**config.mk**
```make
export PLATFORM = asap7
export DESIGN_NAME = ap_cam_array_flat
export DESIGN_NICKNAME = d
export VERILOG_FILES = /design/src/rtl/ap_pkg.sv /design/src/rtl/ap_cam_array_if.sv /design/src/rtl/ap_prio_enc.sv /design/src/rtl/ap_cam_array.sv /design/src/flat_wrapper.sv
export SDC_FILE = /design/constraint.sdc
export NUM_CORES = 1
export LEC_CHECK = 0
export BUFFER_PORTS_ARGS = -buffer_cell BUFx2_ASAP7_75t_R
export CORE_ASPECT_RATIO = 1.4
export CORE_UTILIZATION = 60
export CORNER = BC
export DETAILED_ROUTE_END_ITERATION = 7
export PLACE_DENSITY = 0.82
export SETUP_SLACK_MARGIN = 50.0
export SYNTH_ARGS = -nofsm -noshare
export SYNTH_HDL_FRONTEND = slang
export SYNTH_HIERARCHICAL = 1
export SYNTH_MINIMUM_KEEP_SIZE = 0
export SYNTH_SLANG_ARGS = --single-unit
```
**constraint.sdc**
```tcl
# times in ps, capacitances in fF
create_clock -name clka -period 660 [get_ports clka]
set_input_delay 33 -clock clka [delete_from_list [all_inputs] [get_ports clka]]
set_output_delay 33 -clock clka [all_outputs]
set_load 3 [all_outputs]
```
**src/rtl/ap_pkg.sv**
```systemverilog
// Shared opcode and FSM state definitions for the associative-processor CAM array.
package ap_pkg;

  typedef enum logic [2:0] {
    OP_NOP       = 3'd0,
    OP_WRITE     = 3'd1,
    OP_READ      = 3'd2,
    OP_CMP_SET   = 3'd3,
    OP_CMP_AND   = 3'd4,
    OP_CMP_OR    = 3'd5,
    OP_TAG_WRITE = 3'd6,
    OP_CLR_TAGS  = 3'd7
  } ap_op_e;

  typedef enum logic [1:0] {
    ST_INIT,
    ST_IDLE,
    ST_EXEC,
    ST_RESP
  } ap_state_e;

endpackage

```
**src/rtl/ap_cam_array_if.sv**
```systemverilog
// Command/response bundle between the AP microsequencer and the CAM array.
interface ap_cam_array_if #(
  parameter int WORD_WIDTH = 8,
  parameter int ROWS       = 16
) ();
  localparam int ADDR_BITS = $clog2(ROWS);

  logic                  cmd_valid;
  logic                  cmd_ready;
  logic [2:0]            cmd_op;
  logic [ADDR_BITS-1:0]  cmd_addr;
  logic [WORD_WIDTH-1:0] cmd_key;
  logic [WORD_WIDTH-1:0] cmd_mask;
  logic [WORD_WIDTH-1:0] cmd_data;
  logic                  rsp_valid;
  logic                  rsp_ready;
  logic [WORD_WIDTH-1:0] rsp_data;
  logic                  rsp_err;
  logic [ROWS-1:0]       tags;
  logic                  match_any;
  logic [ADDR_BITS-1:0]  match_idx;

  modport master (
    output cmd_valid, cmd_op, cmd_addr, cmd_key, cmd_mask, cmd_data, rsp_ready,
    input  cmd_ready, rsp_valid, rsp_data, rsp_err, tags, match_any, match_idx
  );

  modport slave (
    input  cmd_valid, cmd_op, cmd_addr, cmd_key, cmd_mask, cmd_data, rsp_ready,
    output cmd_ready, rsp_valid, rsp_data, rsp_err, tags, match_any, match_idx
  );
endinterface

```
**src/rtl/ap_prio_enc.sv**
```systemverilog
// Lowest-index-first priority encoder with an any-set flag.
module ap_prio_enc #(
  parameter  int ROWS      = 16,
  localparam int ADDR_BITS = $clog2(ROWS)
) (
  input  logic [ROWS-1:0]      req,
  output logic                 any,
  output logic [ADDR_BITS-1:0] idx
);

  always_comb begin
    any = |req;
    idx = '0;
    // Scan downward so the lowest set index is the last one written.
    for (int unsigned i = ROWS; i > 0; i--) begin
      if (req[i-1]) idx = ADDR_BITS'(i - 1);
    end
  end

endmodule

```
**src/rtl/ap_cam_array.sv**
```systemverilog
// Multi-row masked CAM with a per-row tag bit, driven by a valid/ready command port
// and a held response port; the INIT sweep zeroes every row after reset.
module ap_cam_array
  import ap_pkg::*;
#(
  parameter int WORD_WIDTH = 8,
  parameter int ROWS       = 16
) (
  input logic           clka,
  input logic           rst,
  ap_cam_array_if.slave bus
);

  localparam int ADDR_BITS = $clog2(ROWS);
  localparam logic [ADDR_BITS-1:0] LAST_ROW = ADDR_BITS'(ROWS - 1);

  typedef logic [WORD_WIDTH-1:0] word_t;

  ap_state_e            state;
  logic [ADDR_BITS-1:0] clr_cnt;

  ap_op_e               op_q;
  logic [ADDR_BITS-1:0] addr_q;
  word_t                key_q;
  word_t                mask_q;
  word_t                data_q;

  word_t                mem [ROWS];
  logic  [ROWS-1:0]     tags_q;
  logic  [ROWS-1:0]     match_vec;
  logic  [ROWS-1:0]     tags_nxt;
  logic  [ROWS-1:0]     wr_en;
  word_t                row_new [ROWS];

  logic                 addr_ok;
  word_t                rd_word;
  logic                 nxt_any;
  logic [ADDR_BITS-1:0] nxt_idx;

  // Zero-extended so the range check stays meaningful for non-power-of-2 ROWS.
  assign addr_ok = 32'(addr_q) < ROWS;
  assign rd_word = addr_ok ? mem[addr_q] : '0;
  assign bus.tags = tags_q;

  always_comb begin
    for (int unsigned i = 0; i < ROWS; i++) begin
      match_vec[i] = ((mem[i] ^ key_q) & mask_q) == '0;
      row_new[i]   = (data_q & mask_q) | (mem[i] & ~mask_q);
    end
  end

  always_comb begin
    tags_nxt = tags_q;
    unique case (op_q)
      OP_CMP_SET:  tags_nxt = match_vec;
      OP_CMP_AND:  tags_nxt = tags_q & match_vec;
      OP_CMP_OR:   tags_nxt = tags_q | match_vec;
      OP_CLR_TAGS: tags_nxt = '0;
      default:     tags_nxt = tags_q;
    endcase
  end

  always_comb begin
    wr_en = '0;
    if (!rst) begin
      if (state == ST_INIT) begin
        wr_en[clr_cnt] = 1'b1;
      end else if (state == ST_EXEC) begin
        if (op_q == OP_WRITE && addr_ok) wr_en[addr_q] = 1'b1;
        else if (op_q == OP_TAG_WRITE)   wr_en = tags_q;
      end
    end
  end

  ap_prio_enc #(.ROWS(ROWS)) u_prio (
    .req (tags_nxt),
    .any (nxt_any),
    .idx (nxt_idx)
  );

  // Storage has no reset; the INIT sweep is what clears it.
  always_ff @(posedge clka) begin
    for (int unsigned i = 0; i < ROWS; i++) begin
      if (wr_en[i]) mem[i] <= (state == ST_INIT) ? '0 : row_new[i];
    end
  end

  always_ff @(posedge clka) begin
    if (rst) begin
      state         <= ST_INIT;
      clr_cnt       <= '0;
      tags_q        <= '0;
      op_q          <= OP_NOP;
      addr_q        <= '0;
      key_q         <= '0;
      mask_q        <= '0;
      data_q        <= '0;
      bus.cmd_ready <= 1'b0;
      bus.rsp_valid <= 1'b0;
      bus.rsp_data  <= '0;
      bus.rsp_err   <= 1'b0;
      bus.match_any <= 1'b0;
      bus.match_idx <= '0;
    end else begin
      unique case (state)
        ST_INIT: begin
          if (clr_cnt == LAST_ROW) begin
            clr_cnt       <= '0;
            state         <= ST_IDLE;
            bus.cmd_ready <= 1'b1;
          end else begin
            clr_cnt <= clr_cnt + 1'b1;
          end
        end
        ST_IDLE: begin
          if (bus.cmd_valid) begin
            op_q          <= ap_op_e'(bus.cmd_op);
            addr_q        <= bus.cmd_addr;
            key_q         <= bus.cmd_key;
            mask_q        <= bus.cmd_mask;
            data_q        <= bus.cmd_data;
            bus.cmd_ready <= 1'b0;
            state         <= ST_EXEC;
          end
        end
        ST_EXEC: begin
          tags_q        <= tags_nxt;
          bus.match_any <= nxt_any;
          bus.match_idx <= nxt_idx;
          bus.rsp_data  <= (op_q == OP_READ) ? rd_word : '0;
          bus.rsp_err   <= (op_q == OP_WRITE || op_q == OP_READ) && !addr_ok;
          bus.rsp_valid <= 1'b1;
          state         <= ST_RESP;
        end
        ST_RESP: begin
          if (bus.rsp_ready) begin
            bus.rsp_valid <= 1'b0;
            bus.cmd_ready <= 1'b1;
            state         <= ST_IDLE;
          end
        end
        default: state <= ST_INIT;
      endcase
    end
  end

endmodule
```
**src/flat_wrapper.sv**
```systemverilog
// flat-port wrapper written by rule: the top's interface ports become plain ports
module ap_cam_array_flat import ap_pkg::*;
#(
  parameter int WORD_WIDTH = 8,
  parameter int ROWS       = 16
)
  (clka, rst, bus_cmd_valid, bus_cmd_op, bus_cmd_addr, bus_cmd_key, bus_cmd_mask, bus_cmd_data, bus_rsp_ready, bus_cmd_ready, bus_rsp_valid, bus_rsp_data, bus_rsp_err, bus_tags, bus_match_any, bus_match_idx);
  ap_cam_array_if #(.WORD_WIDTH(WORD_WIDTH), .ROWS(ROWS)) bus_i ();
  input logic clka;
  input logic rst;
  input wire logic [$bits(bus_i.cmd_valid)-1:0] bus_cmd_valid;
  input wire logic [$bits(bus_i.cmd_op)-1:0] bus_cmd_op;
  input wire logic [$bits(bus_i.cmd_addr)-1:0] bus_cmd_addr;
  input wire logic [$bits(bus_i.cmd_key)-1:0] bus_cmd_key;
  input wire logic [$bits(bus_i.cmd_mask)-1:0] bus_cmd_mask;
  input wire logic [$bits(bus_i.cmd_data)-1:0] bus_cmd_data;
  input wire logic [$bits(bus_i.rsp_ready)-1:0] bus_rsp_ready;
  output wire logic [$bits(bus_i.cmd_ready)-1:0] bus_cmd_ready;
  output wire logic [$bits(bus_i.rsp_valid)-1:0] bus_rsp_valid;
  output wire logic [$bits(bus_i.rsp_data)-1:0] bus_rsp_data;
  output wire logic [$bits(bus_i.rsp_err)-1:0] bus_rsp_err;
  output wire logic [$bits(bus_i.tags)-1:0] bus_tags;
  output wire logic [$bits(bus_i.match_any)-1:0] bus_match_any;
  output wire logic [$bits(bus_i.match_idx)-1:0] bus_match_idx;
  assign bus_i.cmd_valid = bus_cmd_valid;
  assign bus_i.cmd_op = bus_cmd_op;
  assign bus_i.cmd_addr = bus_cmd_addr;
  assign bus_i.cmd_key = bus_cmd_key;
  assign bus_i.cmd_mask = bus_cmd_mask;
  assign bus_i.cmd_data = bus_cmd_data;
  assign bus_i.rsp_ready = bus_rsp_ready;
  assign bus_cmd_ready = bus_i.cmd_ready;
  assign bus_rsp_valid = bus_i.rsp_valid;
  assign bus_rsp_data = bus_i.rsp_data;
  assign bus_rsp_err = bus_i.rsp_err;
  assign bus_tags = bus_i.tags;
  assign bus_match_any = bus_i.match_any;
  assign bus_match_idx = bus_i.match_idx;
  ap_cam_array #(.WORD_WIDTH(WORD_WIDTH), .ROWS(ROWS)) u_core (.clka(clka), .rst(rst), .bus(bus_i));
endmodule
```
**asap7_excerpts/config.mk**
```make
# From asap7/config.mk (excerpt)
# A value set with ?= is a default, which the design's own settings replace.
export DONT_USE_CELLS          = *x1p*_ASAP7* *xp*_ASAP7*
export DONT_USE_CELLS          += SDF* ICG*
export IO_PLACER_H             ?= M4
export IO_PLACER_V             ?= M5
export PLACE_DENSITY ?= 0.60
export MIN_ROUTING_LAYER       ?= M2
export MIN_CLK_ROUTING_LAYER   ?= M4
export MAX_ROUTING_LAYER       ?= M7
```
**asap7_excerpts/tech.lef**
```lef
# From asap7/lef/asap7_tech_1x_201209.lef (excerpt)
LAYER M2
  TYPE ROUTING ;
  DIRECTION HORIZONTAL ;
  WIDTH 0.018 ;
  PITCH 0.045 0.036 ;
END M2
LAYER M3
  TYPE ROUTING ;
  DIRECTION VERTICAL ;
  PITCH 0.036 ;
  WIDTH 0.018 ;
END M3
LAYER M4
  TYPE ROUTING ;
  DIRECTION HORIZONTAL ;
  PITCH 0.048 ;
  WIDTH 0.024 ;
END M4
LAYER M5
  TYPE ROUTING ;
  DIRECTION VERTICAL ;
  PITCH 0.048 ;
  WIDTH 0.024 ;
END M5
LAYER M6
  TYPE ROUTING ;
  DIRECTION HORIZONTAL ;
  PITCH 0.064 ;
  WIDTH 0.032 ;
END M6
LAYER M7
  TYPE ROUTING ;
  DIRECTION VERTICAL ;
  PITCH 0.064 ;
  WIDTH 0.032 ;
  TYPE ROUTING ;
  DIRECTION VERTICAL ;
END M7
# From asap7/lef/asap7sc7p5t_28_R_1x_220121a.lef (excerpt)
SITE asap7sc7p5t
  CLASS CORE ;
  SIZE 0.054 BY 0.270 ;
END asap7sc7p5t
```
**asap7_excerpts/setRC.tcl**
```tcl
# From asap7/setRC.tcl (excerpt)
# Resistance in kohm and capacitance in fF, per um of wire. Final timing uses extracted values instead.
set_layer_rc -layer M2 -resistance 4.62311E-02 -capacitance 1.84542E-01
set_layer_rc -layer M3 -resistance 3.63251E-02 -capacitance 1.53955E-01
set_layer_rc -layer M4 -resistance 2.03083E-02 -capacitance 1.89434E-01
set_layer_rc -layer M5 -resistance 1.93005E-02 -capacitance 1.71593E-01
set_layer_rc -layer M6 -resistance 1.18619E-02 -capacitance 1.76146E-01
set_layer_rc -layer M7 -resistance 1.25311E-02 -capacitance 1.47030E-01
set_wire_rc -signal -resistance 3.23151E-02 -capacitance 1.73323E-01
set_wire_rc -clock -resistance 5.13971E-02 -capacitance 1.44549E-01
```
**asap7_excerpts/cells.lib**
```liberty
/* Excerpt of the cell library that the flow read, with its values unchanged. It holds, for a
   selection of cell families, the type with the most total area after synthesis of the first run.
   Some cells of the worst setup path after synthesis of the first run are included. Some of that
   path's arcs have their delay table, in full. Of an arc's conditions, only those that set its
   delay on the path are kept. The other tables are samples, cut to their first index points. Units
   and nominal conditions, the same in each file, are given once. Everything else is left out. */
/* asap7/lib/NLDM/asap7sc7p5t_OA_RVT_FF_nldm_211120.lib.gz */
library (asap7sc7p5t_OA_RVT_FF_nldm_211120) {
  delay_model : table_lookup;
  capacitive_load_unit (1,ff);
  leakage_power_unit : "1pW";
  time_unit : "1ps";
  voltage_unit : "1V";
  nom_temperature : 0;
  nom_voltage : 0.77;
  operating_conditions (PVT_0P77V_0C) {
    process : 1;
    temperature : 0;
    voltage : 0.77;
  }
  lu_table_template (delay_template_7x7_x1) {
    variable_1 : input_net_transition;
    variable_2 : total_output_net_capacitance;
  }
  cell (OA21x2_ASAP7_75t_R) {
    area : 0.10206;
    pin (Y) {
      direction : output;
      function : "(A1 * B) + (A2 * B)";
      timing () {
        related_pin : "B";
        timing_sense : positive_unate;
        timing_type : combinational;
        when : "(A1 * A2)";
        cell_fall (delay_template_7x7_x1) {
          index_1 ("5, 10, 20, 40, 80, 160, 320");
          index_2 ("1.44, 2.88, 5.76, 11.52, 23.04, 46.08, 92.16");
          values ( \
            "12.4677, 14.5516, 18.2006, 25.0519, 38.4863, 65.2578, 118.72", \
            "14.1352, 16.1933, 19.8461, 26.6951, 40.1495, 66.942, 120.383", \
            "17.1927, 19.2881, 22.9558, 29.818, 43.2566, 70.0209, 123.483", \
            "21.7549, 23.9414, 27.7033, 34.6294, 48.0322, 74.7743, 128.237", \
            "28.1035, 30.4625, 34.3515, 41.3422, 54.7656, 81.5446, 135.04", \
            "36.816, 39.4501, 43.5654, 50.6303, 64.0401, 90.7739, 144.264", \
            "49.3379, 52.345, 56.8778, 64.3144, 77.808, 104.664, 157.966" \
          );
        }
      }
    }
    pin (A1) {
      direction : input;
      capacitance : 0.618357;
    }
    pin (A2) {
      direction : input;
      capacitance : 0.64849;
    }
    pin (B) {
      direction : input;
      capacitance : 0.636321;
    }
  }
  cell (OAI22x1_ASAP7_75t_R) {
    area : 0.1458;
    leakage_power () {
      value : 120.078;
    }
    pin (Y) {
      direction : output;
      function : "(!A1 * !A2) + (!B1 * !B2)";
    }
    pin (A1) {
      direction : input;
      capacitance : 1.19764;
    }
    pin (A2) {
      direction : input;
      capacitance : 1.33519;
    }
    pin (B1) {
      direction : input;
      capacitance : 1.10439;
    }
    pin (B2) {
      direction : input;
      capacitance : 1.24926;
    }
  }
}
/* asap7/lib/NLDM/asap7sc7p5t_SIMPLE_RVT_FF_nldm_211120.lib.gz */
library (asap7sc7p5t_SIMPLE_RVT_FF_nldm_250407) {
  lu_table_template (delay_template_7x7) {
    variable_1 : input_net_transition;
    variable_2 : total_output_net_capacitance;
  }
  cell (OR3x1_ASAP7_75t_R) {
    area : 0.08748;
    cell_leakage_power : 72.8067;
    leakage_power () {
      value : 72.8067;
    }
    pin (Y) {
      direction : output;
      function : "(A) + (B) + (C)";
    }
    pin (A) {
      direction : input;
      capacitance : 0.653695;
    }
    pin (B) {
      direction : input;
      capacitance : 0.613187;
    }
    pin (C) {
      direction : input;
      capacitance : 0.646268;
    }
  }
  cell (OR4x1_ASAP7_75t_R) {
    area : 0.10206;
    pin (Y) {
      direction : output;
      function : "(A) + (B) + (C) + (D)";
      timing () {
        related_pin : "A";
        timing_sense : positive_unate;
        timing_type : combinational;
        cell_fall (delay_template_7x7) {
          index_1 ("5, 10, 20, 40, 80, 160, 320");
          index_2 ("0.72, 1.44, 2.88, 5.76, 11.52, 23.04, 46.08");
          values ( \
            "21.6998, 24.5747, 29.284, 37.2037, 51.3206, 78.2612, 131.569", \
            "22.7491, 25.6279, 30.3266, 38.2458, 52.3677, 79.3021, 132.608", \
            "25.4538, 28.3186, 33.0125, 40.9382, 55.0602, 81.9959, 135.314", \
            "30.3312, 33.297, 38.0753, 46.0905, 60.2347, 87.1943, 140.498", \
            "37.6556, 40.5978, 45.3613, 53.4889, 67.9403, 95.1434, 148.431", \
            "48.9856, 52.0806, 56.9736, 65.1252, 79.5009, 106.748, 160.398", \
            "67.2928, 70.6477, 75.931, 84.2752, 98.6505, 125.812, 179.486" \
          );
        }
      }
    }
    pin (A) {
      direction : input;
      capacitance : 0.65693;
    }
    pin (B) {
      direction : input;
      capacitance : 0.613645;
    }
    pin (C) {
      direction : input;
      capacitance : 0.612334;
    }
    pin (D) {
      direction : input;
      capacitance : 0.630443;
    }
  }
  cell (XNOR2x2_ASAP7_75t_R) {
    area : 0.16038;
    cell_leakage_power : 154.365;
    leakage_power () {
      value : 154.365;
    }
    pin (Y) {
      direction : output;
      function : "(A * B) + (!A * !B)";
    }
    pin (A) {
      direction : input;
      capacitance : 1.08224;
    }
    pin (B) {
      direction : input;
      capacitance : 1.01434;
    }
  }
}
/* asap7/lib/NLDM/asap7sc7p5t_SEQ_RVT_FF_nldm_220123.lib */
library (asap7sc7p5t_SEQ_RVT_FF_nldm_220123) {
  power_lut_template (passive_power_template_7x1) {
    variable_1 : input_transition_time;
  }
  cell (DFFHQNx1_ASAP7_75t_R) {
    area : 0.2916;
    leakage_power () {
      value : 150.698;
    }
    pin (QN) {
      direction : output;
      function : "IQN";
    }
    pin (CLK) {
      direction : input;
      capacitance : 0.52201;
      internal_power () {
        when : "(!D * !QN)";
        fall_power (passive_power_template_7x1) {
          index_1 ("5, 10");
          values ( \
            "0.729938, 0.724046" \
          );
        }
      }
    }
    pin (D) {
      direction : input;
      capacitance : 0.62135;
    }
    ff (IQN,IQNN) {
      clocked_on : "CLK";
      next_state : "!D";
    }
  }
}
```
Cells and area after synthesis of the first run, for the excerpt's cell types.
Instances and area: DFFHQNx1 (number 200, total area 58.320 µm²); XNOR2x2 (number 130, total area 20.849 µm²); OAI22x1 (number 93, total area 13.559 µm²); OR3x1 (number 146, total area 12.772 µm²); OA21x2 (number 37, total area 3.776 µm²); OR4x1 (number 24, total area 2.449 µm²); types not in the excerpt (30) (number 896, total area 82.508 µm²); all cells (number 1526, total area 194.235 µm²).

Slew, load and delay along the worst setup path after synthesis of the first run. Ideal clock, no wire load.

Path kind: register -> register. Launch clock arrival: 0.0 ps.

Arc by arc: DFFHQNx1 (timing arc CLK to QN, edges rise to rise, slew at the input 0.0 ps, load capacitance 0.58 fF, arc delay 31.5 ps, output arrival 31.5 ps); BUFx2 (timing arc A to Y, edges rise to rise, slew at the input 11.7 ps, load capacitance 8.04 fF, arc delay 24.3 ps, output arrival 55.8 ps); BUFx3 (timing arc A to Y, edges rise to rise, slew at the input 26.7 ps, load capacitance 10.27 fF, arc delay 25.8 ps, output arrival 81.6 ps); XNOR2x2 (timing arc A to Y, edges rise to rise, slew at the input 23.8 ps, load capacitance 1.34 fF, arc delay 24.3 ps, output arrival 105.9 ps); OAI22x1 (timing arc A2 to Y, edges rise to fall, slew at the input 8.8 ps, load capacitance 0.66 fF, arc delay 7.9 ps, output arrival 113.8 ps); OR4x1 (timing arc A to Y, edges fall to fall, slew at the input 14.9 ps, load capacitance 1.28 fF, arc delay 26.3 ps, output arrival 140.1 ps); OA21x2 (timing arc B to Y, edges fall to fall, slew at the input 12.9 ps, load capacitance 1.23 fF, arc delay 14.7 ps, output arrival 154.8 ps); OAI22x1 (timing arc B2 to Y, edges fall to rise, slew at the input 8.1 ps, load capacitance 2.24 fF, arc delay 14.0 ps, output arrival 168.8 ps); INVx1 (timing arc A to Y, edges rise to fall, slew at the input 24.0 ps, load capacitance 1.07 fF, arc delay 9.2 ps, output arrival 178.1 ps); OA211x2 (timing arc C to Y, edges fall to fall, slew at the input 11.1 ps, load capacitance 0.62 fF, arc delay 27.4 ps, output arrival 205.4 ps); OA21x2 (timing arc A1 to Y, edges fall to fall, slew at the input 9.2 ps, load capacitance 0.57 fF, arc delay 16.4 ps, output arrival 221.8 ps); OA211x2 (timing arc A2 to Y, edges fall to fall, slew at the input 6.0 ps, load capacitance 1.33 fF, arc delay 22.3 ps, output arrival 244.1 ps); OAI22x1 (timing arc A2 to Y, edges fall to rise, slew at the input 11.0 ps, load capacitance 0.63 fF, arc delay 8.8 ps, output arrival 252.9 ps); OR3x1 (timing arc C to Y, edges rise to rise, slew at the input 18.9 ps, load capacitance 0.44 fF, arc delay 13.6 ps, output arrival 266.6 ps); OA211x2 (timing arc B to Y, edges rise to rise, slew at the input 5.8 ps, load capacitance 0.62 fF, arc delay 18.5 ps, output arrival 285.1 ps).

Data arrival time: 285.1 ps. Data required time: 644.8 ps. Setup slack: 359.7 ps.

==> impl_metrics.json, run 1 <==
{
  "async_flop_share_pct": 0,
  "antenna_cells": 0,
  "p_int_mw": 0.822,
  "cts_resized": 0,
  "grt_usage_pct": 16.1,
  "synthDistinctLibCells": 36,
  "timing.final.ws_setup_ps": 281,
  "wl_m4_um": 734,
  "clk_latency_ps": 68,
  "clockPowerShare_pct": 39.0,
  "synth_area_leader_cell": "DFFHQNx1",
  "gp_congestion": 0.642,
  "hold_start": "bus_cmd_key[3]",
  "p_total_mw": 1.11,
  "fp.dieW_um": 17.2,
  "tritoncts": "done",
  "firstDrtPassIters": 5,
  "die_y_um": 23.3,
  "finClkSkew_ps": 5.76,
  "holdPathStages": 4,
  "synth_top_area_share_pct": 30.0,
  "grt_pass1_vias": 13500,
  "dieArea_um2": 401,
  "wl_per_cell_um": 3.20,
  "h-tree-depth": 4,
  "combPwrFrac_pct": 13.6,
  "drv_cap": 0,
  "ant_nets": 0,
  "first_iter_violations": 557,
  "power_density_nw_per_um2": 5420,
  "start_util_pct": 60.8,
  "area_growth_syn_to_layout_pct": 5.92,
  "fmax_mhz": 2640,
  "m2_length_um": 1620,
  "synth.most_common_cell": "DFFHQNx1",
  "synth_common_cells": "DFFHQNx1, INVx1, OR3x1, NAND2x1, XNOR2x2",
  "max_slew_margin_pct": 17.0,
  "syn-mean-instance-area_um2": 0.127,
  "cts_root_buf": "BUFx4",
  "dp_worst_setup_slack_ps": 282,
  "status": "finished, final reports clean",
  "grt_pass1_wl_um": 7920,
  "io_buffers": 65,
  "ir_drop_uv": 2790,
  "drt-vias-per-instance": 9.14,
  "whs_endpoint": "u_core/key_q[3]",
  "r2r_slack_ps": 281,
  "hold_viol_final": 0,
  "syn_nets": 1561,
  "place_hpwl_um": 3880,
  "rr_endpoint": "u_core/bus.match_any",
  "critPathMaxFanout": 30,
  "mappedNetlistArea_um2": 194,
  "totalWireLength_um": 5480,
  "rows": 78,
  "remaining_drc_errors": 0,
  "cts.sinks": 200,
  "hold_path_class": "input pin to register",
  "end_kind": "register",
  "nNetsFinal": 1578,
  "required_ps": 727,
  "rsz0062_at_grt": "no",
  "clk_pin_slew_worst_paths_ps": 15,
  "ys_warn_count": 34,
  "grt_overflow_total": 0,
  "path_class": "register to register",
  "cts_max_path_buffers": 2,
  "finalCritPeriodShare_pct": 57.5,
  "power_frac_seq_pct": 47.4,
  "yosys-top-cells-area": "DFFHQNx1, XNOR2x2, OAI22x1",
  "wl_m3_um": 2840,
  "layout_min_cycle_time_ps": 379,
  "drive_above_1_share_pct": 33.7,
  "reg2reg_depth": 10,
  "rr_startpoint": "u_core/op_q[0]",
  "top_level_ports": 67,
  "timing.hold.ws_ps": 8.74,
  "fin_setup_tns_ps": 0,
  "swShare_pct": 26.2,
  "cp_data_arrival_time_ps": 446,
  "numCtsBuffers": 17,
  "finalSetupViolations": 0,
  "synth-seq-area-share_pct": 30.0,
  "synthFlopType": "DFFHQNx1",
  "synth_seq_cells": 200,
  "route.vias.total": 15600,
  "power.leakage_nw": 139,
  "crit_path_start_kind": "register",
  "fp.coreArea_um2": 320,
  "switching_power_mw": 0.292,
  "grt_max_degree": 81,
  "report.final.slew_viol_count": 0,
  "netlist_instances": 1526,
  "worstMarginPinSlew_ps": 266
}
metrics by stage:
step / instance area [um2] / utilization, % / std cells
finish: 206 / 64.4 / 1712
global route: 206 / 64.4 / 1712
detailed placement: 193 / 60.5 / 1615
global placement: 193 / 60.5 / 1615
CTS: 206 / 64.4 / 1711
floorplan: 194 / - / 1526
sequential cells by signal, summed over array words and instances (netlist names), named ones only:
name                  flops
u_core/key_q              8
u_core/mask_q             8
u_core/bus.tags          16
u_core/bus.match_any      1
u_core/mem              128
u_core/addr_q             4
u_core/state              2
u_core/bus.rsp_data       8
u_core/data_q             8
u_core/bus.match_idx      4
u_core/op_q               3
u_core/bus.rsp_valid      1
u_core/bus.cmd_ready      1
u_core/clr_cnt            4
worst max-delay path by stage:
stage,startpoint,end,cells past startpoint
after floorplan,u_core/key_q[1],u_core/bus.match_idx[0],14
after global placement,u_core/op_q[0],u_core/bus.match_any,10
after detailed placement,u_core/op_q[0],u_core/bus.match_any,10
after CTS,u_core/op_q[0],u_core/bus.match_any,10
after global routing,u_core/op_q[0],u_core/bus.match_any,10
final,u_core/op_q[0],u_core/bus.match_any,10
layout by cell type (no fill, tap or decap), types with 7 or more instances in the layout:
cell / count
AND2x2: 42
AND3x1: 15
AND4x1: 13
AO21x1: 15
AO221x1: 41
AO22x2: 8
AO32x1: 81
AOI21x1: 23
BUFx10: 16
BUFx2: 130
BUFx3: 7
DFFHQNx1: 198
INVx1: 157
NAND2x1: 135
NOR2x1: 16
NOR3x1: 8
OA211x2: 104
OA21x2: 37
OA22x2: 9
OAI21x1: 55
OAI22x1: 93
OR2x2: 17
OR3x1: 144
OR4x1: 24
XNOR2x2: 130
cell type report:
| class | instances | area [um2] |
|---|---|---|
| tap | 156 | 4.55 |
| timing repair buffer | 137 | 10.1 |
| sequential | 200 | 58.3 |
| tie | 1 | 0.0437 |
| clock buffer | 22 | 5.03 |
| clock inverter | 10 | 2.51 |
| multi-input combinational | 1028 | 118 |
| fill | 1566 | 114 |
| inverter | 158 | 6.94 |
kinds of logic (layout without fill, tap and decap cells):
group	after synthesis	count (layout)	synth area share [%]
buf+inv	297	327	9.10
flops	200	200	30.0
simple gates	429	429	20.1
xor+xnor	130	130	10.7
other cells	1	1	0.0225
compound gates	469	469	30.0
worst max-delay path, stage by stage, from the launching register on:
cell	delay, ps
DFFHQNx1	93
NOR2x1	37
NAND2x1	51
OA21x2	26
AO21x1	14
OAI21x1	12
OR4x1	30
OR5x1	38
OR3x2	25
OR3x1	18
OA211x2	25
power groups by stage:
stage	clock, mW	sequential (mW)	combinational [mW]
2_1_floorplan	0	0.535	0.129
3_5_place_dp	0	0.544	0.141
3_3_place_gp	0	0.543	0.139
5_1_grt	0.445	0.529	0.156
4_1_cts	0.434	0.528	0.149
6_report	0.435	0.528	0.151
routing by layer:
metal / global-route usage (%) / vias to the layer above
M1: - / 5526
M2: 32.7 / 8350
M3: 35.1 / 1584
M4: 4.05 / 172
M5: 6.16 / 8
M6: 0 / 2
M7: 0 / -
repair_timing:
item | 4_1_cts | 5_1_grt
hold buffers | 64 | 1
hold endpoints to repair | 37 | 1
setup buffers | 0 | 0
No activity file was read; power rests on OpenSTA's default activity.
==> run 2: changes to the inputs <==
--- a/config.mk
+++ b/config.mk
@@ -7,10 +7,10 @@
 export LEC_CHECK = 0
 export BUFFER_PORTS_ARGS = -buffer_cell BUFx2_ASAP7_75t_R
 export CORE_ASPECT_RATIO = 1.4
-export CORE_UTILIZATION = 60
+export CORE_UTILIZATION = 56
 export CORNER = BC
 export DETAILED_ROUTE_END_ITERATION = 7
-export PLACE_DENSITY = 0.82
+export PLACE_DENSITY = 0.81
 export SETUP_SLACK_MARGIN = 50.0
 export SYNTH_ARGS = -nofsm -noshare
 export SYNTH_HDL_FRONTEND = slang
==> constraint.sdc (replaced) <==
# times in ps, capacitances in fF
create_clock -name clka -period 320 [get_ports clka]
set_input_delay 16 -clock clka [delete_from_list [all_inputs] [get_ports clka]]
set_output_delay 16 -clock clka [all_outputs]
set_load 3 [all_outputs]
==> run 2 against run 1 <==
Against the previous run: sequential cell count is the same; global-route usage shrank 0.22 points; critical path depth is the same; total power grew 120%; setup slack lost 260 ps; critical path type unchanged; largest cell class unchanged.
==> impl_metrics.json, run 2 (same netlist as run 1, synthesis figures left out) <==
{
  "dp_worst_setup_slack_ps": 15.7,
  "dieArea_um2": 426,
  "drive_above_1_share_pct": 38.2,
  "nNetsFinal": 1667,
  "required_ps": 376,
  "top_level_ports": 67,
  "path_delay_family": "simple AND/OR/NAND/NOR gates",
  "grt_usage_pct": 15.9,
  "tritoncts": "done",
  "hold_viol_final": 0,
  "status": "finished, final reports clean",
  "start_util_pct": 56.5,
  "end_kind": "register",
  "layout_min_cycle_time_ps": 297,
  "slowest_stage": "DFFHQNx2",
  "finalCritPeriodShare_pct": 92.7,
  "io_buffers": 65,
  "worstMarginPinSlew_ps": 158,
  "cp_data_arrival_time_ps": 353,
  "ir_drop_uv": 6570,
  "finalSetupViolations": 0,
  "gp_congestion": 0.660,
  "crit_path_start_kind": "register",
  "critPathMaxFanout": 8,
  "h-tree-depth": 4,
  "wl_per_cell_um": 3.21,
  "finClkSkew_ps": 6.70,
  "power_density_nw_per_um2": 11500,
  "grt_pass1_wl_um": 8360,
  "largest_reg_flops": 128,
  "first_iter_violations": 597,
  "cts_max_path_buffers": 2,
  "crit_chain": "XNOR2x2, OAI22x1, OR4x1, OA21x2, OAI22x1, OR4x1, OR5x1, OR3x2, OR3x1, OA211x2",
  "clk_pin_slew_worst_paths_ps": 13,
  "mostFrequentLayoutCell": "DFFHQNx1",
  "max_slew_margin_pct": 50.5,
  "path_class": "register to register",
  "hold_path_class": "input pin to register",
  "place_hpwl_um": 4180,
  "drv_cap": 0,
  "totalWireLength_um": 5800,
  "report.final.slew_viol_count": 0,
  "die_y_um": 24.0,
  "largest-register": "u_core/mem",
  "power.leakage_nw": 157,
  "cts.sinks": 200,
  "fp.coreArea_um2": 344,
  "p_total_mw": 2.49,
  "path_buf_inv": 0,
  "clk_latency_ps": 63,
  "firstDrtPassIters": 5,
  "antenna_cells": 0,
  "grt_max_degree": 52,
  "final_cell_mix": "DFFHQNx1, BUFx2, INVx1",
  "cts_root_buf": "BUFx8",
  "ant_nets": 0,
  "critPathMaxStageDelay_ps": 59,
  "fmax_mhz": 3370,
  "fin_setup_tns_ps": 0,
  "fp.dieW_um": 17.7,
  "numCtsBuffers": 17,
  "rsz0062_at_grt": "yes",
  "grt_overflow_total": 0,
  "grt_pass1_vias": 14300,
  "drt-vias-per-instance": 9.02,
  "remaining_drc_errors": 0,
  "area_growth_syn_to_layout_pct": 11.1,
  "timing.final.ws_setup_ps": 23.5,
  "rows": 81,
  "r2r_slack_ps": 23,
  "route.vias.total": 16300
}
-- run 2: stage by stage --
step | std cells | hold slack (ps) | instance area (um2) | utilization (%)
after floorplan | 1526 | 25.5 | 195 | -
after global placement | 1675 | 38.4 | 199 | 58.0
after detailed placement | 1675 | 38.5 | 199 | 58.0
after CTS | 1805 | 0.304 | 216 | 62.7
after global routing | 1807 | 0.168 | 216 | 62.8
final | 1807 | 1.50 | 216 | 62.8
-- run 2: worst register-to-register path: stages (launching register included) --
cell and delay [ps]:
DFFHQNx2 59, XNOR2x2 36, OAI22x1 10, OR4x1 19
OA21x2 19, OAI22x1 11, OR4x1 32, OR5x1 33
OR3x2 26, OR3x1 19, OA211x2 26
-- run 2: layout make-up --
cell class | count | area [um2]
flip-flops and latches | 200 | 58.5
clock inverters | 4 | 0.816
repair buffers | 226 | 18.8
clock buffers | 28 | 7.58
inverters | 158 | 6.95
fillers | 1612 | 128
well taps | 162 | 4.72
tie cells | 1 | 0.0437
multi-input cells | 1028 | 118
-- run 2: final timing paths --
check | cells after the start | end | start
max | 10 | u_core/bus.match_any | u_core/key_q[4]
min | 4 | u_core/mask_q[6] | bus_cmd_mask[6]
max reg2reg | 10 | u_core/bus.match_any | u_core/key_q[4]
min reg2reg | 1 | u_core/mem[13][4] | u_core/mem[13][4]
-- run 2: layer usage --
| metal | vias to the layer above | wire length (um) | track usage [%] |
|---|---|---|---|
| M6 | 0 | 0 | 0 |
| M5 | 0 | 323 | 6.18 |
| M3 | 1687 | 3090 | 35.6 |
| M4 | 216 | 807 | 3.66 |
| M7 | - | 0 | 0 |
| M1 | 5704 | - | - |
| M2 | 8693 | 1580 | 31.3 |
-- run 2: what timing repair did --
| action | CTS | global route |
|---|---|---|
| endpoints found under the setup margin | 5 | 5 |
| gates resized for setup | 14 | 3 |
| pin swaps | 5 | 7 |
| hold buffers | 91 | 0 |
| hold endpoints to repair | 37 | 0 |
| setup buffers | 7 | 2 |
-- run 2: where the power goes --
part | internal (mW) | switching (mW) | leakage [nW]
logic | 0.190 | 0.124 | 117
registers | 1.03 | 0.0669 | 32.1
clock network | 0.678 | 0.403 | 7.81
==> run 3: changes to the inputs <==
--- a/config.mk
+++ b/config.mk
@@ -6,8 +6,10 @@
 export NUM_CORES = 1
 export LEC_CHECK = 0
 export BUFFER_PORTS_ARGS = -buffer_cell BUFx2_ASAP7_75t_R
+export CELL_PAD_IN_SITES_DETAIL_PLACEMENT = 1
+export CELL_PAD_IN_SITES_GLOBAL_PLACEMENT = 1
 export CORE_ASPECT_RATIO = 1.4
-export CORE_UTILIZATION = 56
+export CORE_UTILIZATION = 45
 export CORNER = BC
 export DETAILED_ROUTE_END_ITERATION = 7
 export PLACE_DENSITY = 0.81
==> run 3 against run 2 <==
Against the previous run: global-route usage decreased by 0.95 points; sequential cell count unchanged; setup slack improved by 2.4 ps; via count increased by 1.9%; sequential share of layout area decreased by 0.56 points; critical path type unchanged; highest routed layer is now M7.
==> impl_metrics.json, run 3 (same netlist as run 1, synthesis figures left out) <==
{
  "ir_drop_uv": 5220,
  "h-tree-depth": 4,
  "totalWireLength_um": 6590,
  "nFillCells": 2796,
  "fp.dieW_um": 19.6,
  "area_growth_syn_to_layout_pct": 13.2,
  "tritoncts": "done",
  "stdcell_count": 1853,
  "top_level_ports": 67,
  "end_kind": "register",
  "rsz0062_at_grt": "yes",
  "grt_pass1_wl_um": 9290,
  "io_buffers": 65,
  "power_density_nw_per_um2": 11300,
  "die_y_um": 26.6,
  "first_iter_violations": 477,
  "worstMarginPinSlew_ps": 174,
  "clk_latency_ps": 66,
  "clockPowerShare_pct": 42.9,
  "dpl_cell_area_um2": 200,
  "cts.sinks": 200,
  "finalSetupViolations": 0,
  "r2r_slack_ps": 26,
  "swShare_pct": 25.9,
  "m2_length_um": 2010,
  "drt-vias-per-instance": 8.96,
  "route.vias.total": 16600,
  "drv_cap": 0,
  "fin_area_um2": 220,
  "grt_overflow_total": 0,
  "switching_power_mw": 0.644,
  "rows": 90,
  "remaining_drc_errors": 0,
  "numCtsBuffers": 17,
  "p_int_mw": 1.84,
  "required_ps": 380,
  "firstDrtPassIters": 4,
  "dieArea_um2": 520,
  "report.final.slew_viol_count": 0,
  "finalCritPeriodShare_pct": 91.9,
  "seq_area_um2": 58.4,
  "wl_m4_um": 600,
  "layout_min_cycle_time_ps": 294,
  "wl_m3_um": 3640,
  "largest-register": "u_core/mem",
  "status": "finished, final reports clean",
  "path_class": "register to register",
  "hold_path_class": "input pin to register",
  "antenna_cells": 0,
  "start_util_pct": 45.7,
  "cp_data_arrival_time_ps": 354,
  "place_hpwl_um": 4600,
  "critPathMaxFanout": 10,
  "fp.coreArea_um2": 425,
  "p_total_mw": 2.48,
  "combPwrFrac_pct": 13.0,
  "mostFrequentLayoutCell": "DFFHQNx1",
  "grt_max_degree": 73,
  "fin_setup_tns_ps": 0,
  "ant_nets": 0,
  "fmax_mhz": 3400,
  "hold_viol_final": 0,
  "drive_above_1_share_pct": 38.7,
  "final_cell_mix": "DFFHQNx1, BUFx2, INVx1",
  "power.leakage_nw": 163,
  "dpl.cell_count": 1689,
  "gp_congestion": 0.649,
  "crit_path_start_kind": "register",
  "cts_root_buf": "BUFx8",
  "finClkSkew_ps": 10.3,
  "max_slew_margin_pct": 45.7,
  "largest_reg_flops": 128,
  "multi_input_area_um2": 118,
  "nNetsFinal": 1696,
  "grt_pass1_vias": 14800,
  "grt_usage_pct": 14.9,
  "cts_max_path_buffers": 2,
  "wl_per_cell_um": 3.56,
  "clk_pin_slew_worst_paths_ps": 12,
  "power_frac_seq_pct": 44.0
}
-- run 3: changes by cell type in the layout (fill, tap and decap cells not counted), sizes merged --
cell / previous run / this run
INV: 160 / 166
BUF: 254 / 276
-- run 3: final cells by class --
| cell class | instances | area share [%] |
|---|---|---|
| multi-input combinational | 1028 | 53.9 |
| tap | 180 | 2.39 |
| inverter | 158 | 3.16 |
| clock buffer | 21 | 2.97 |
| sequential | 200 | 26.6 |
| timing repair buffer | 255 | 10.3 |
| clock inverter | 10 | 0.710 |
| tie | 1 | 0.0199 |
-- run 3: path summary, 6_finish.rpt --
check / startpoint / endpoint / cells after the start
setup reg to reg: u_core/key_q[1] / u_core/bus.match_any / 11
hold reg to reg: u_core/mem[13][6] / u_core/mem[13][6] / 1
setup / recovery: u_core/key_q[1] / u_core/bus.match_any / 11
hold / removal: bus_cmd_addr[0] / register / 4
-- run 3: stage by stage --
stage | setup WS (ps) | hold slack (ps) | utilization, %
floorplan | 36.7 | 25.5 | -
global placement | 28.6 | 32.7 | 47.1
detailed placement | 23.8 | 33.2 | 47.1
CTS | 30.1 | 0.299 | 51.2
global route | 23.1 | 0.454 | 51.7
finish | 25.8 | 3.24 | 51.7
-- run 3: routing by layer --
metal / vias up / track usage, % / share of wire, %
M1: 5761 / - / -
M2: 9410 / 28.5 / 31
M3: 1263 / 35.1 / 55
M4: 164 / 2.49 / 9.1
M5: 6 / 5.45 / 4.9
M6: 4 / 0 / 0.015
M7: - / 0.204 / 0.26
-- run 3: critical path: stages, from the launching register on --
cell and delay [ps]:
DFFHQNx1 39, BUFx10 20, XNOR2x2 29, OAI22x1 11
OR4x1 19, OA21x2 19, OAI22x1 12, OR4x1 32
OR5x1 32, OR3x2 26, OR3x1 18, OA211x2 25
-- run 3: timing repair --
item / CTS / global route
pin swaps: 7 / 8
endpoints found under the hold margin: 44 / 0
cloned: 0 / 0
setup buffers: 15 / 16
setup endpoints to repair: 5 / 5
hold buffers: 102 / 0
resized for setup: 10 / 4
-- run 3: power groups by stage --
stage	logic, mW	clock network (mW)	registers, mW
after floorplan	0.266	0	1.10
after global placement	0.295	0	1.12
after detailed placement	0.300	0	1.12
after CTS	0.319	1.06	1.09
after global routing	0.333	1.09	1.09
final	0.324	1.07	1.09
